## config.mk

```make
export PLATFORM = asap7
export DESIGN_NAME = wb_port_arbiter
export DESIGN_NICKNAME = d
export VERILOG_FILES = /design/src/rtl/wb_port_arbiter.sv
export SDC_FILE = /design/constraint.sdc
export NUM_CORES = 1
export LEC_CHECK = 0
export BUFFER_PORTS_ARGS = -buffer_cell BUFx4_ASAP7_75t_R
export CAP_MARGIN = 40
export CORE_ASPECT_RATIO = 0.8
export CORE_UTILIZATION = 55
export CORNER = BC
export CTS_BUF_LIST = BUFx2_ASAP7_75t_R
export DETAILED_ROUTE_END_ITERATION = 8
export GPL_ROUTABILITY_DRIVEN = 0
export GPL_TIMING_DRIVEN = 1
export PLACE_DENSITY = 0.8
export SKIP_CTS_REPAIR_TIMING = 1
export SYNTH_ARGS = -nofsm -noshare
export SYNTH_HDL_FRONTEND = slang
export SYNTH_SLANG_ARGS = --single-unit
```

## constraint.sdc

```tcl
# times in ps, capacitances in fF
create_clock -name clock -period 290 [get_ports clock]
set_input_delay 87 -clock clock [delete_from_list [all_inputs] [get_ports clock]]
set_output_delay 87 -clock clock [all_outputs]
set_load 1 [all_outputs]
```

## src/rtl/wb_port_arbiter.sv

```systemverilog
// Shares the single register-file write port between pipeline writeback and a
// 2-entry buffer of long-latency load responses, with starvation-forced drain.
module wb_port_arbiter #(
  parameter int CORE         = 0,
  parameter int DATA_WIDTH   = 32,
  parameter int ADDRESS_BITS = 20,
  parameter int STARVE_LIMIT = 4
) (
  input  logic                  clock,
  input  logic                  reset,
  input  logic                  wb_regWrite,
  input  logic [4:0]            wb_rd,
  input  logic [DATA_WIDTH-1:0] wb_write_data,
  input  logic                  mem_resp_valid,
  input  logic [4:0]            mem_resp_rd,
  input  logic [DATA_WIDTH-1:0] mem_resp_data,
  output logic                  mem_resp_ready,
  output logic                  rf_write,
  output logic [4:0]            rf_write_reg,
  output logic [DATA_WIDTH-1:0] rf_write_data,
  output logic                  wb_stall,
  output logic [1:0]            fifo_count
);

  typedef enum logic {NORMAL, DRAIN} state_t;

  state_t                       state_q, state_d;
  logic [1:0][4:0]              ent_rd_q, ent_rd_d;
  logic [1:0][DATA_WIDTH-1:0]   ent_data_q, ent_data_d;
  logic [1:0]                   ent_kill_q, ent_kill_d;
  logic                         wr_ptr_q, wr_ptr_d;
  logic                         rd_ptr_q, rd_ptr_d;
  logic [1:0]                   count_q, count_d;
  logic [3:0]                   starve_q, starve_d;
  logic                         rf_write_q, rf_write_d;
  logic [4:0]                   rf_write_reg_q, rf_write_reg_d;
  logic [DATA_WIDTH-1:0]        rf_write_data_q, rf_write_data_d;
  logic                         wb_stall_q, wb_stall_d;

  logic live, push, pop, grant_pipe;

  logic unused_params;
  assign unused_params = (CORE != 0) ^ (ADDRESS_BITS != 0);

  assign mem_resp_ready = (count_q != 2'd2);

  always_comb begin
    live       = wb_regWrite && (wb_rd != 5'd0) && !wb_stall_q;
    push       = mem_resp_valid && mem_resp_ready && (mem_resp_rd != 5'd0);
    grant_pipe = (state_q == NORMAL) && live;
    pop        = !grant_pipe && (count_q != 2'd0);

    state_d         = state_q;
    ent_rd_d        = ent_rd_q;
    ent_data_d      = ent_data_q;
    ent_kill_d      = ent_kill_q;
    wr_ptr_d        = wr_ptr_q;
    rd_ptr_d        = rd_ptr_q;
    starve_d        = starve_q;
    rf_write_d      = 1'b0;
    rf_write_reg_d  = 5'd0;
    rf_write_data_d = '0;

    if (grant_pipe) begin
      rf_write_d      = 1'b1;
      rf_write_reg_d  = wb_rd;
      rf_write_data_d = wb_write_data;
      // Older buffered results to the same register must never land afterwards.
      for (int i = 0; i < 2; i++)
        if (ent_rd_q[i] == wb_rd) ent_kill_d[i] = 1'b1;
    end else if (pop) begin
      rf_write_d = !ent_kill_q[rd_ptr_q];
      if (!ent_kill_q[rd_ptr_q]) begin
        rf_write_reg_d  = ent_rd_q[rd_ptr_q];
        rf_write_data_d = ent_data_q[rd_ptr_q];
      end
      rd_ptr_d = ~rd_ptr_q;
    end

    // Applied after the kill scan so a same-cycle response stays live.
    if (push) begin
      ent_rd_d[wr_ptr_q]   = mem_resp_rd;
      ent_data_d[wr_ptr_q] = mem_resp_data;
      ent_kill_d[wr_ptr_q] = 1'b0;
      wr_ptr_d             = ~wr_ptr_q;
    end

    count_d = count_q + 2'(push) - 2'(pop);

    if (count_q == 2'd0 || pop) starve_d = 4'd0;
    else if (starve_q != 4'd15) starve_d = starve_q + 4'd1;

    if (state_q == NORMAL) begin
      if (count_d == 2'd2 || starve_d >= 4'(STARVE_LIMIT)) state_d = DRAIN;
    end else if (count_d == 2'd0) begin
      state_d = NORMAL;
    end

    wb_stall_d = (state_d == DRAIN);
  end

  always_ff @(posedge clock) begin
    if (reset) begin
      state_q         <= NORMAL;
      ent_rd_q        <= '0;
      ent_data_q      <= '0;
      ent_kill_q      <= '0;
      wr_ptr_q        <= 1'b0;
      rd_ptr_q        <= 1'b0;
      count_q         <= 2'd0;
      starve_q        <= 4'd0;
      rf_write_q      <= 1'b0;
      rf_write_reg_q  <= 5'd0;
      rf_write_data_q <= '0;
      wb_stall_q      <= 1'b0;
    end else begin
      state_q         <= state_d;
      ent_rd_q        <= ent_rd_d;
      ent_data_q      <= ent_data_d;
      ent_kill_q      <= ent_kill_d;
      wr_ptr_q        <= wr_ptr_d;
      rd_ptr_q        <= rd_ptr_d;
      count_q         <= count_d;
      starve_q        <= starve_d;
      rf_write_q      <= rf_write_d;
      rf_write_reg_q  <= rf_write_reg_d;
      rf_write_data_q <= rf_write_data_d;
      wb_stall_q      <= wb_stall_d;
    end
  end

  assign rf_write      = rf_write_q;
  assign rf_write_reg  = rf_write_reg_q;
  assign rf_write_data = rf_write_data_q;
  assign wb_stall      = wb_stall_q;
  assign fifo_count    = count_q;

endmodule

```

==> qor.json, run 1 <==
{
  "critical_path.cell_chain": "INVx1 > NAND2x1 > BUFx4",
  "worst_case_vdd_ir_drop_v": 0.00399,
  "critical_path.endpoint_type": "output port",
  "critical_path_buf_inv_count": 2,
  "die_y_um": 12.8,
  "netlist.area_leader.share_pct": 44.3,
  "post_synthesis_area_per_instance_um2": 0.131,
  "start_util_pct": 56.9,
  "largest_register": "ent_data_q",
  "syn-cell-area_um2": 80.9,
  "grt-ovfl-total": 0,
  "ios": 120,
  "netlist_top_cells_area": "DFFHQNx1_ASAP7_75t_R (44%), OA211x2_ASAP7_75t_R (16%), NAND2x1_ASAP7_75t_R (7.7%)",
  "critical_path.top_delay_family": "flip-flops",
  "area_growth_pct": 17.2,
  "required_time_of_the_worst_setup_path_ps": 203,
  "drt_drc_violations_left": 0,
  "critPathKind": "reg2out",
  "sequential_cell_area_um2": 35.9,
  "finalWirelength_mm": 1.53,
  "cell_accounting_for_the_most_synthesized_area": "DFFHQNx1_ASAP7_75t_R",
  "ant_nets": 0,
  "cts.reportedPaths.clkPinSlew_ps": 23,
  "setup_slack_after_layout_ps": 37.9,
  "finalSetupTns_ps": 0,
  "drt_iter0_markers": 137,
  "detail_route.wl_per_cell_um": 1.89,
  "grt_use_m4_pct": 3.89,
  "postSynthNetCount": 697,
  "synth_seq_cells": 123,
  "dp_slack_ps": 4.76,
  "cts_tree": "built",
  "timing.slew.headroom_pct": 63.6,
  "vias": 5779,
  "max_stage_delay_ps": 57,
  "critical-path-slowest-cell": "DFFHQNx1_ASAP7_75t_R",
  "dpl_cell_area_um2": 92.9,
  "maxCapViolCount": 0,
  "fin_nets": 802,
  "clock_tree_root": "BUFx2_ASAP7_75t_R",
  "min_path_type": "reg2reg",
  "timing.critical_path.arrival_ps": 165,
  "multi_input_area_um2": 36.8,
  "fp.dieArea_um2": 200,
  "drive_above_1_share_pct": 50.3,
  "global_route.usage.m2_pct": 21.4,
  "total_number_of_placement_rows": 39,
  "global_route.usage.m3_pct": 17.8,
  "power_density_nw_per_um2": 15800,
  "timing.clock.skew_ps": 4.19,
  "cts-root-to-sink-buffers": 2,
  "outcome": "completed",
  "synth_cells": 619,
  "cts_bufs_inserted": 17,
  "synth_cell_type_count": 29,
  "cp_max_fo": 7,
  "static_leakage_uw": 0.0625,
  "worst_slew_pin_slew_ps": 116,
  "core_region_area_um2": 142,
  "hold_fails_final_rpt": 0,
  "synth-seq-area-share_pct": 44.3,
  "detail_route.first_pass.iterations": 4,
  "die_w_um": 15.6,
  "avgViaCountPerCell": 7.13,
  "slew_viol_final": 0,
  "grt-busiest-layer": "M2",
  "hpwl_mm": 1.09,
  "wire_length_of_the_first_global_routing_pass_mm": 2.49,
  "antenna-diode-count": 0,
  "placement.io_buffers": 119,
  "setup_viol": 0,
  "timing.fmax_ghz": 3.97,
  "fin_crit_ps": 252,
  "synth-warning-count": 1,
  "grt_setup_unrepaired": "no",
  "clock_sinks": 123,
  "h_tree_levels": 4,
  "final_min_period_over_clock_period_pct": 86.9,
  "fillCellCount": 742,
  "largest_reg_flops": 64,
  "via_count_of_the_first_global_routing_pass": 5526,
  "global_route.usage.total_pct": 9.45,
  "grt_max_degree": 53,
  "worst_skew_pair.late_latency_ps": 57,
  "setup.worst_path.start_class": "flip-flop",
  "post-route-cell-area_um2": 94.8
}
metrics by stage:
step	hold WS [ps]	utilization, %	power [uW]	cells
floorplan	39.7	-	1110	619
global placement	41.2	65.3	1200	783
detailed placement	41.7	65.3	1200	783
CTS	42.5	66.7	1500	811
global route	44.7	66.7	1550	811
finish	42.8	66.7	1500	811
layout make-up:
cell class                 count  area share, %
multi-input combinational    358           38.8
sequential                   123           37.8
tap                           78           2.40
clock buffer                  22           1.69
inverter                      87           4.04
timing repair buffer         137           14.8
clock inverter                 6          0.384
cell families (layout without fill, tap and decap cells):
family          after synthesis  after routing  share of synthesized area (%)
simple gates                144            144                           16.1
compound gates              203            203                           27.2
buf+inv                     138            252                           10.2
xor+xnor                     11             11                           2.18
flops                       123            123                           44.3
final timing paths:
kind / start / to / slack, ps / depth (start not counted)
worst max-delay path: fifo_count[1] / mem_resp_ready / 38 / 3
worst min-delay path: starve_q[3] / starve_q[3] / 43 / 1
worst max register to register: fifo_count[0] / ent_data_q[35] / 79 / 6
worst min register to register: starve_q[3] / starve_q[3] / 43 / 1
where the power goes:
part           switching (uW)  leakage (uW)  total, uW  internal (uW)
Combinational             182        0.0413        416            234
Clock                     219       0.00117        326            106
Sequential               37.8        0.0200        760            722
synthesized netlist by cell type:
cell / count
BUFx2_ASAP7_75t_R: 40
NAND2x1_ASAP7_75t_R: 71
AO21x1_ASAP7_75t_R: 46
BUFx6f_ASAP7_75t_R: 9
NAND2x2_ASAP7_75t_R: 2
XOR2x2_ASAP7_75t_R: 11
AO31x2_ASAP7_75t_R: 1
AOI21x1_ASAP7_75t_R: 2
AND2x2_ASAP7_75t_R: 40
NOR3x1_ASAP7_75t_R: 1
BUFx4f_ASAP7_75t_R: 1
DFFHQNx1_ASAP7_75t_R: 123
NOR2x1_ASAP7_75t_R: 9
OAI21x1_ASAP7_75t_R: 1
OR4x1_ASAP7_75t_R: 2
AND3x1_ASAP7_75t_R: 6
INVx1_ASAP7_75t_R: 86
OR3x1_ASAP7_75t_R: 5
OR5x1_ASAP7_75t_R: 2
OA21x2_ASAP7_75t_R: 35
AOI211x1_ASAP7_75t_R: 1
INVx2_ASAP7_75t_R: 1
OR2x2_ASAP7_75t_R: 1
NAND3x1_ASAP7_75t_R: 1
AND4x1_ASAP7_75t_R: 2
OA211x2_ASAP7_75t_R: 111
AO32x1_ASAP7_75t_R: 6
AND5x1_ASAP7_75t_R: 2
BUFx3_ASAP7_75t_R: 1
routing by layer:
metal,routed length (um),vias to the layer above
M1,-,2297
M6,0,0
M5,63,0
M7,0,-
M2,575,3006
M4,183,72
M3,706,404
cell usage in the layout, fill, tap and decap left out:
| cell type | Yosys | final |
|---|---|---|
| OR2x2_ASAP7_75t_R | 1 | 1 |
| AND3x1_ASAP7_75t_R | 6 | 6 |
| DFFHQNx1_ASAP7_75t_R | 123 | 122 |
| AND5x1_ASAP7_75t_R | 2 | 2 |
| OR3x1_ASAP7_75t_R | 5 | 5 |
| OAI21x1_ASAP7_75t_R | 1 | 1 |
| INVx2_ASAP7_75t_R | 1 | 7 |
| NAND3x1_ASAP7_75t_R | 1 | 1 |
| NAND2x2_ASAP7_75t_R | 2 | 2 |
| BUFx2_ASAP7_75t_R | 40 | 22 |
| BUFx6f_ASAP7_75t_R | 9 | 6 |
| DFFHQNx2_ASAP7_75t_R | 0 | 1 |
| INVx3_ASAP7_75t_R | 0 | 1 |
| XOR2x2_ASAP7_75t_R | 11 | 11 |
| NAND2x1_ASAP7_75t_R | 71 | 71 |
| INVx1_ASAP7_75t_R | 86 | 85 |
| AO32x1_ASAP7_75t_R | 6 | 6 |
| NOR3x1_ASAP7_75t_R | 1 | 1 |
| NOR2x1_ASAP7_75t_R | 9 | 9 |
| AND2x2_ASAP7_75t_R | 40 | 40 |
| AO31x2_ASAP7_75t_R | 1 | 1 |
| AND4x1_ASAP7_75t_R | 2 | 2 |
| OR5x1_ASAP7_75t_R | 2 | 2 |
| OA211x2_ASAP7_75t_R | 111 | 111 |
| OR4x1_ASAP7_75t_R | 2 | 2 |
| BUFx3_ASAP7_75t_R | 1 | 12 |
| BUFx4_ASAP7_75t_R | 0 | 119 |
| AOI211x1_ASAP7_75t_R | 1 | 1 |
| AOI21x1_ASAP7_75t_R | 2 | 2 |
| OA21x2_ASAP7_75t_R | 35 | 35 |
| AO21x1_ASAP7_75t_R | 46 | 46 |
worst reg2reg max path: stages, from the launching register on:
cell	delay [ps]
DFFHQNx1_ASAP7_75t_R	55
INVx2_ASAP7_75t_R	18
OA211x2_ASAP7_75t_R	32
BUFx6f_ASAP7_75t_R	22
NAND2x2_ASAP7_75t_R	13
BUFx3_ASAP7_75t_R	27
OA211x2_ASAP7_75t_R	37
Power figures use the tool's default switching activity.
==> run 2: changes to the inputs <==
- SETUP_SLACK_MARGIN: unset -> 40.0
==> qor.json, run 2 (same netlist as run 1, synthesis figures left out) <==
{
  "drt_drc_violations_left": {"value": 0, "change": "unchanged"},
  "final_min_period_over_clock_period": {"value": 83.0, "unit": "%", "change": "was 86.9%"},
  "drt_iter0_markers": {"value": 192, "change": "was 137"},
  "maxCapViolCount": {"value": 0, "change": "unchanged"},
  "critical_path.endpoint_type": {"value": "output port", "change": "unchanged"},
  "min_path_type": {"value": "reg2reg", "change": "unchanged"},
  "cts-root-to-sink-buffers": {"value": 2, "change": "unchanged"},
  "largest_reg_flops": {"value": 64, "change": "unchanged"},
  "area_growth": {"value": 18.4, "unit": "%", "change": "was 17.2%"},
  "cts.reportedPaths.clkPinSlew": {"value": 23, "unit": "ps", "change": "about the same"},
  "avgViaCountPerCell": {"value": 7.08, "change": "was 7.13"},
  "fp.dieArea": {"value": 200, "unit": "um2", "change": "unchanged"},
  "fin_nets": {"value": 809, "change": "was 802"},
  "antenna-diode-count": {"value": 0, "change": "unchanged"},
  "largest_register": {"value": "ent_data_q", "change": "unchanged"},
  "ios": {"value": 120, "change": "unchanged"},
  "dp_slack": {"value": 16.8, "unit": "ps", "change": "was 4.76 ps"},
  "placement.io_buffers": {"value": 119, "change": "unchanged"},
  "drive_above_1_share": {"value": 51.5, "unit": "%", "change": "was 50.3%"},
  "fin_worst_hold_slack": {"value": 43.0, "unit": "ps", "change": "was 42.8 ps"},
  "power_density": {"value": 15900, "unit": "nW/um2", "change": "was 15800 nW/um2"},
  "timing.critical_path.arrival": {"value": 154, "unit": "ps", "change": "was 165 ps"},
  "timing.slew.headroom": {"value": 70.9, "unit": "%", "change": "was 63.6%"},
  "worst_case_vdd_ir_drop": {"value": 0.00446, "unit": "V", "change": "was 0.00399 V"},
  "worst_slew_pin_slew": {"value": 93.2, "unit": "ps", "change": "was 116 ps"},
  "grt-ovfl-total": {"value": 0, "change": "unchanged"},
  "worst_skew_pair.late_latency": {"value": 57, "unit": "ps", "change": "about the same"},
  "setup_slack_after_layout": {"value": 49.4, "unit": "ps", "change": "was 37.9 ps"},
  "static_leakage": {"value": 0.0636, "unit": "uW", "change": "was 0.0625 uW"},
  "ant_nets": {"value": 0, "change": "unchanged"},
  "wire_length_of_the_first_global_routing_pass": {"value": 2.49, "unit": "mm", "change": "about the same"},
  "timing.fmax": {"value": 4.16, "unit": "GHz", "change": "was 3.97 GHz"},
  "timing.clock.skew": {"value": 4.25, "unit": "ps", "change": "was 4.19 ps"},
  "detail_route.wl_per_cell": {"value": 1.87, "unit": "um", "change": "was 1.89 um"},
  "setup_viol": {"value": 0, "change": "unchanged"},
  "h_tree_levels": {"value": 4, "change": "unchanged"},
  "die_y": {"value": 12.8, "unit": "um", "change": "unchanged"},
  "start_util": {"value": 56.9, "unit": "%", "change": "unchanged"},
  "critPathKind": {"value": "reg2out", "change": "unchanged"},
  "sequential_cell_area": {"value": 35.9, "unit": "um2", "change": "about the same"},
  "fin_crit": {"value": 241, "unit": "ps", "change": "was 252 ps"},
  "vias": {"value": 5813, "change": "was 5779"},
  "finalSetupTns": {"value": 0, "unit": "ps", "change": "unchanged"},
  "required_time_of_the_worst_setup_path": {"value": 203, "unit": "ps", "change": "about the same"},
  "via_count_of_the_first_global_routing_pass": {"value": 5531, "change": "was 5526"},
  "layoutNonFillerInstCount": {"value": 821, "change": "was 811"},
  "outcome": {"value": "completed", "change": "unchanged"},
  "most-common-layout-cells": {"value": "DFFHQNx1_ASAP7_75t_R (119), BUFx4_ASAP7_75t_R (119), OA211x2_ASAP7_75t_R (111), INVx1_ASAP7_75t_R (85), NAND2x1_ASAP7_75t_R (71)", "change": "was DFFHQNx1_ASAP7_75t_R (122), BUFx4_ASAP7_75t_R (119), OA211x2_ASAP7_75t_R (111), INVx1_ASAP7_75t_R (85), NAND2x1_ASAP7_75t_R (71)"},
  "core_region_area": {"value": 142, "unit": "um2", "change": "unchanged"},
  "hold_fails_final_rpt": {"value": 0, "change": "unchanged"},
  "cp_max_fo": {"value": 5, "change": "was 7"},
  "grt_max_degree": {"value": 50, "change": "was 53"},
  "fillCellCount": {"value": 751, "change": "was 742"},
  "placed_cells": {"value": 786, "change": "was 783"},
  "multi_input_area": {"value": 36.9, "unit": "um2", "change": "was 36.8 um2"},
  "detail_route.first_pass.iterations": {"value": 4, "change": "unchanged"},
  "final_util": {"value": 67.4, "unit": "%", "change": "was 66.7%"},
  "cts_bufs_inserted": {"value": 17, "change": "unchanged"},
  "clock_tree_root": {"value": "BUFx2_ASAP7_75t_R", "change": "unchanged"},
  "hpwl": {"value": 1.09, "unit": "mm", "change": "about the same"},
  "global_route.usage.total": {"value": 9.55, "unit": "%", "change": "was 9.45%"},
  "setup.worst_path.start_class": {"value": "flip-flop", "change": "unchanged"},
  "grt_setup_unrepaired": {"value": "yes", "change": "was no"},
  "slew_viol_final": {"value": 0, "change": "unchanged"},
  "total_number_of_placement_rows": {"value": 39, "change": "unchanged"},
  "cts_tree": {"value": "built", "change": "unchanged"},
  "clock_sinks": {"value": 123, "change": "unchanged"},
  "die_w": {"value": 15.6, "unit": "um", "change": "unchanged"},
  "finalWirelength": {"value": 1.54, "unit": "mm", "change": "was 1.53 mm"}
}
==> run 2: cell count changes in the layout (fill, tap and decap cells not counted) <==
cell,before,now
INVx3_ASAP7_75t_R,1,2
INVx4_ASAP7_75t_R,0,1
BUFx2_ASAP7_75t_R,22,19
NOR2x2_ASAP7_75t_R,0,1
DFFHQNx2_ASAP7_75t_R,1,4
DFFHQNx1_ASAP7_75t_R,122,119
INVx2_ASAP7_75t_R,7,11
NOR2x1_ASAP7_75t_R,9,8
BUFx6f_ASAP7_75t_R,6,7
BUFx3_ASAP7_75t_R,12,18
==> run 2: routing by layer <==
layer / track usage, % / routed length (um)
M5: 3.57 / 61
M7: 0 / 0
M2: 21.2 / 584
M6: 0 / 0
M4: 3.70 / 154
M3: 18.4 / 739
==> run 2: power by group <==
| group | internal [uW] | leakage [uW] | switching, uW |
|---|---|---|---|
| Clock | 102 | 0.00128 | 236 |
| Combinational | 239 | 0.0422 | 184 |
| Sequential | 723 | 0.0201 | 37.7 |
| Total | 1060 | 0.0636 | 458 |
==> run 2: worst paths after layout <==
| kind | cells past startpoint | slack, ps | startpoint | end |
|---|---|---|---|---|
| hold / removal | 1 | 43 | starve_q[3] | starve_q[3] |
| setup / recovery | 3 | 49 | fifo_count[1] | mem_resp_ready |
| setup reg to reg | 6 | 93 | fifo_count[0] | ent_data_q[24] |
| hold reg to reg | 1 | 43 | starve_q[3] | starve_q[3] |
==> run 2: layout make-up <==
cell class                      instances  area share (%)
Clock buffer                           19            1.45
Clock inverter                         12           0.792
Inverter                               87            4.00
Multi-Input combinational cell        358            38.5
Sequential cell                       123            37.5
Tap cell                               78            2.37
Timing Repair Buffer                  144            15.4
==> run 2: critical path, cell delays in order, from the launching register on <==
cell                  delay (ps)
DFFHQNx2_ASAP7_75t_R          51
INVx1_ASAP7_75t_R             18
NAND2x1_ASAP7_75t_R            8
BUFx4_ASAP7_75t_R             19
==> run 2: metrics by stage <==
stage                     power [uW]  area [um2]
after floorplan                 1110        81.0
after global placement          1200        93.2
after detailed placement        1200        93.2
after CTS                       1520        95.4
after global routing            1570        95.8
final                           1520        95.8
==> run 3: changes to the inputs <==
- CORE_UTILIZATION: 55 -> 52
- clock period: 290 -> 220 ps (I/O delays scaled with it)
==> qor.json, run 3 (same netlist as run 1, synthesis figures left out) <==
{
  "outcome": {"value": "completed", "change": "unchanged"},
  "ios": {"value": 120, "change": "unchanged"},
  "layoutNonFillerInstCount": {"value": 874, "change": "was 821"},
  "worst_skew_pair.late_latency": {"value": 59, "unit": "ps", "change": "was 57 ps"},
  "detail_route.first_pass.iterations": {"value": 4, "change": "unchanged"},
  "maxCapViolCount": {"value": 0, "change": "unchanged"},
  "sequentialPowerShare": {"value": 47.3, "unit": "%", "change": "was 50.0%"},
  "h_tree_levels": {"value": 4, "change": "unchanged"},
  "hold_fails_final_rpt": {"value": 0, "change": "unchanged"},
  "vias": {"value": 6098, "change": "was 5813"},
  "grt_setup_unrepaired": {"value": "yes", "change": "unchanged"},
  "slew_viol_final": {"value": 0, "change": "unchanged"},
  "setup_viol": {"value": 0, "change": "unchanged"},
  "routedLengthm2": {"value": 631, "unit": "um", "change": "was 584 um"},
  "largest_reg_flops": {"value": 64, "change": "unchanged"},
  "wire_length_of_the_first_global_routing_pass": {"value": 2.56, "unit": "mm", "change": "was 2.49 mm"},
  "netSwitchingPower": {"value": 633, "unit": "uW", "change": "was 458 uW"},
  "area_growth": {"value": 27.3, "unit": "%", "change": "was 18.4%"},
  "final_min_period_over_clock_period_pct": 96.3,
  "cts_bufs_inserted": {"value": 17, "change": "unchanged"},
  "power.share.clock": {"value": 21.3, "unit": "%", "change": "was 22.2%"},
  "fillCellCount": {"value": 728, "change": "was 751"},
  "die_w": {"value": 15.9, "unit": "um", "change": "was 15.6 um"},
  "drt_drc_violations_left": {"value": 0, "change": "unchanged"},
  "power_density": {"value": 20600, "unit": "nW/um2", "change": "was 15900 nW/um2"},
  "fp.dieArea": {"value": 210, "unit": "um2", "change": "was 200 um2"},
  "intPower": {"value": 1490, "unit": "uW", "change": "was 1060 uW"},
  "static_leakage": {"value": 0.0717, "unit": "uW", "change": "was 0.0636 uW"},
  "ant_nets": {"value": 0, "change": "unchanged"},
  "most-common-layout-cells": {"value": "DFFHQNx1_ASAP7_75t_R (120), OA211x2_ASAP7_75t_R (111), INVx1_ASAP7_75t_R (82), BUFx4_ASAP7_75t_R (78), NAND2x1_ASAP7_75t_R (70)", "change": "was DFFHQNx1_ASAP7_75t_R (119), BUFx4_ASAP7_75t_R (119), OA211x2_ASAP7_75t_R (111), INVx1_ASAP7_75t_R (85), NAND2x1_ASAP7_75t_R (71)"},
  "clock_tree_root": {"value": "BUFx2_ASAP7_75t_R", "change": "unchanged"},
  "start_util": {"value": 52.7, "unit": "%", "change": "was 56.9%"},
  "finalPower": {"value": 2120, "unit": "uW", "change": "was 1520 uW"},
  "cts.reportedPaths.clkPinSlew": {"value": 25, "unit": "ps", "change": "was 23 ps"},
  "fin_worst_hold_slack": {"value": 31.5, "unit": "ps", "change": "was 43.0 ps"},
  "layout.cells.most_common": "DFFHQNx1_ASAP7_75t_R",
  "cts_tree": {"value": "built", "change": "unchanged"},
  "timing.critical_path.arrival": {"value": 146, "unit": "ps", "change": "was 154 ps"},
  "drive_above_1_share": {"value": 54.9, "unit": "%", "change": "was 51.5%"},
  "grt_max_degree": {"value": 45, "change": "was 50"},
  "sw_frac_of_total": {"value": 29.9, "unit": "%", "change": "was 30.1%"},
  "placement.io_buffers": {"value": 119, "change": "unchanged"},
  "fin_nets": {"value": 857, "change": "was 809"},
  "min_path_type": {"value": "in2reg", "change": "was reg2reg"},
  "timing.slew.headroom": {"value": 66.7, "unit": "%", "change": "was 70.9%"},
  "clock_sinks": {"value": 123, "change": "unchanged"},
  "critical_path.endpoint_type": {"value": "output port", "change": "unchanged"},
  "cts-root-to-sink-buffers": {"value": 2, "change": "unchanged"},
  "critPathKind": {"value": "reg2out", "change": "unchanged"},
  "timing.clock.skew": {"value": 5.18, "unit": "ps", "change": "was 4.25 ps"},
  "drt_iter0_markers": {"value": 158, "change": "was 192"},
  "total_number_of_placement_rows": {"value": 41, "change": "was 39"},
  "antenna-diode-count": {"value": 0, "change": "unchanged"},
  "required_time_of_the_worst_setup_path": {"value": 154, "unit": "ps", "change": "was 203 ps"},
  "wl_m3": {"value": 811, "unit": "um", "change": "was 739 um"},
  "die_y": {"value": 13.2, "unit": "um", "change": "was 12.8 um"},
  "worst_case_vdd_ir_drop": {"value": 0.00636, "unit": "V", "change": "was 0.00446 V"},
  "placed_cells": {"value": 806, "change": "was 786"},
  "setup.worst_path.start_class": {"value": "flip-flop", "change": "unchanged"},
  "routed-wl-m4": {"value": 195, "unit": "um", "change": "was 154 um"},
  "global_route.usage.total": {"value": 9.37, "unit": "%", "change": "was 9.55%"},
  "cp_max_fo": {"value": 4, "change": "was 5"},
  "fin_crit_ps": 212,
  "largest_register": {"value": "ent_data_q", "change": "unchanged"},
  "avgViaCountPerCell": {"value": 6.98, "change": "was 7.08"},
  "hpwl": {"value": 1.15, "unit": "mm", "change": "was 1.09 mm"},
  "worst_slew_pin_slew": {"value": 106, "unit": "ps", "change": "was 93.2 ps"},
  "core_region_area": {"value": 154, "unit": "um2", "change": "was 142 um2"},
  "power.combinational.fraction": {"value": 31.3, "unit": "%", "change": "was 27.8%"},
  "detail_route.wl_per_cell": {"value": 1.94, "unit": "um", "change": "was 1.87 um"},
  "grt-ovfl-total": {"value": 0, "change": "unchanged"},
  "finalWirelength": {"value": 1.70, "unit": "mm", "change": "was 1.54 mm"},
  "timing.fmax_ghz": 4.72,
  "via_count_of_the_first_global_routing_pass": {"value": 5635, "change": "was 5531"}
}
## run 3: stage by stage
stage               instance area [um2]  TNS [ps]  utilization (%)  worst slack, ps
floorplan                          81.2      -777                -            -9.59
global placement                   95.1     -2356             61.9            -29.2
detailed placement                 95.1     -2500             61.9            -32.1
CTS                                97.3     -24.9             63.3            -13.4
global route                        103         0             67.1            0.388
finish                              103         0             67.1             8.08
## run 3: area by class of cell
class,instances,area [um2],area share [%]
Multi-Input combinational cell,359,37.1,36.0
Timing Repair Buffer,191,21.6,21.0
Sequential cell,123,35.9,34.9
Inverter,87,3.88,3.76
Clock buffer,21,1.53,1.49
Clock inverter,11,0.671,0.651
Tap cell,82,2.39,2.32
## run 3: routing by layer
metal	part of all wire (%)	global-route usage, %
M2	37	21.6
M4	11	3.66
M3	48	17.3
M6	0	0
M7	0	0
M5	3.5	3.65
## run 3: power by group through the flow
stage	clock network, uW	registers [uW]	logic [uW]
global placement	0	1030	563
CTS	453	1000	572
finish	452	1000	664
detailed placement	0	1040	571
floorplan	0	1030	439
global route	483	1010	691
## run 3: worst paths after layout
path / endpoint / cells past startpoint / slack, ps / from
worst max-delay path: mem_resp_ready / 3 / 8 / fifo_count[1]
worst min-delay path: ent_data_q[1] / 2 / 31 / mem_resp_data[1]
worst max register to register: ent_rd_q[5] / 8 / 9 / fifo_count[1]
worst min register to register: starve_q[3] / 1 / 43 / starve_q[3]
## run 3: worst max-delay path, cell delays in order, from the launching register on
cell and delay, ps:
DFFHQNx2_ASAP7_75t_R 50, INVx2_ASAP7_75t_R 11, NAND2x1_ASAP7_75t_R 12, BUFx4f_ASAP7_75t_R 13
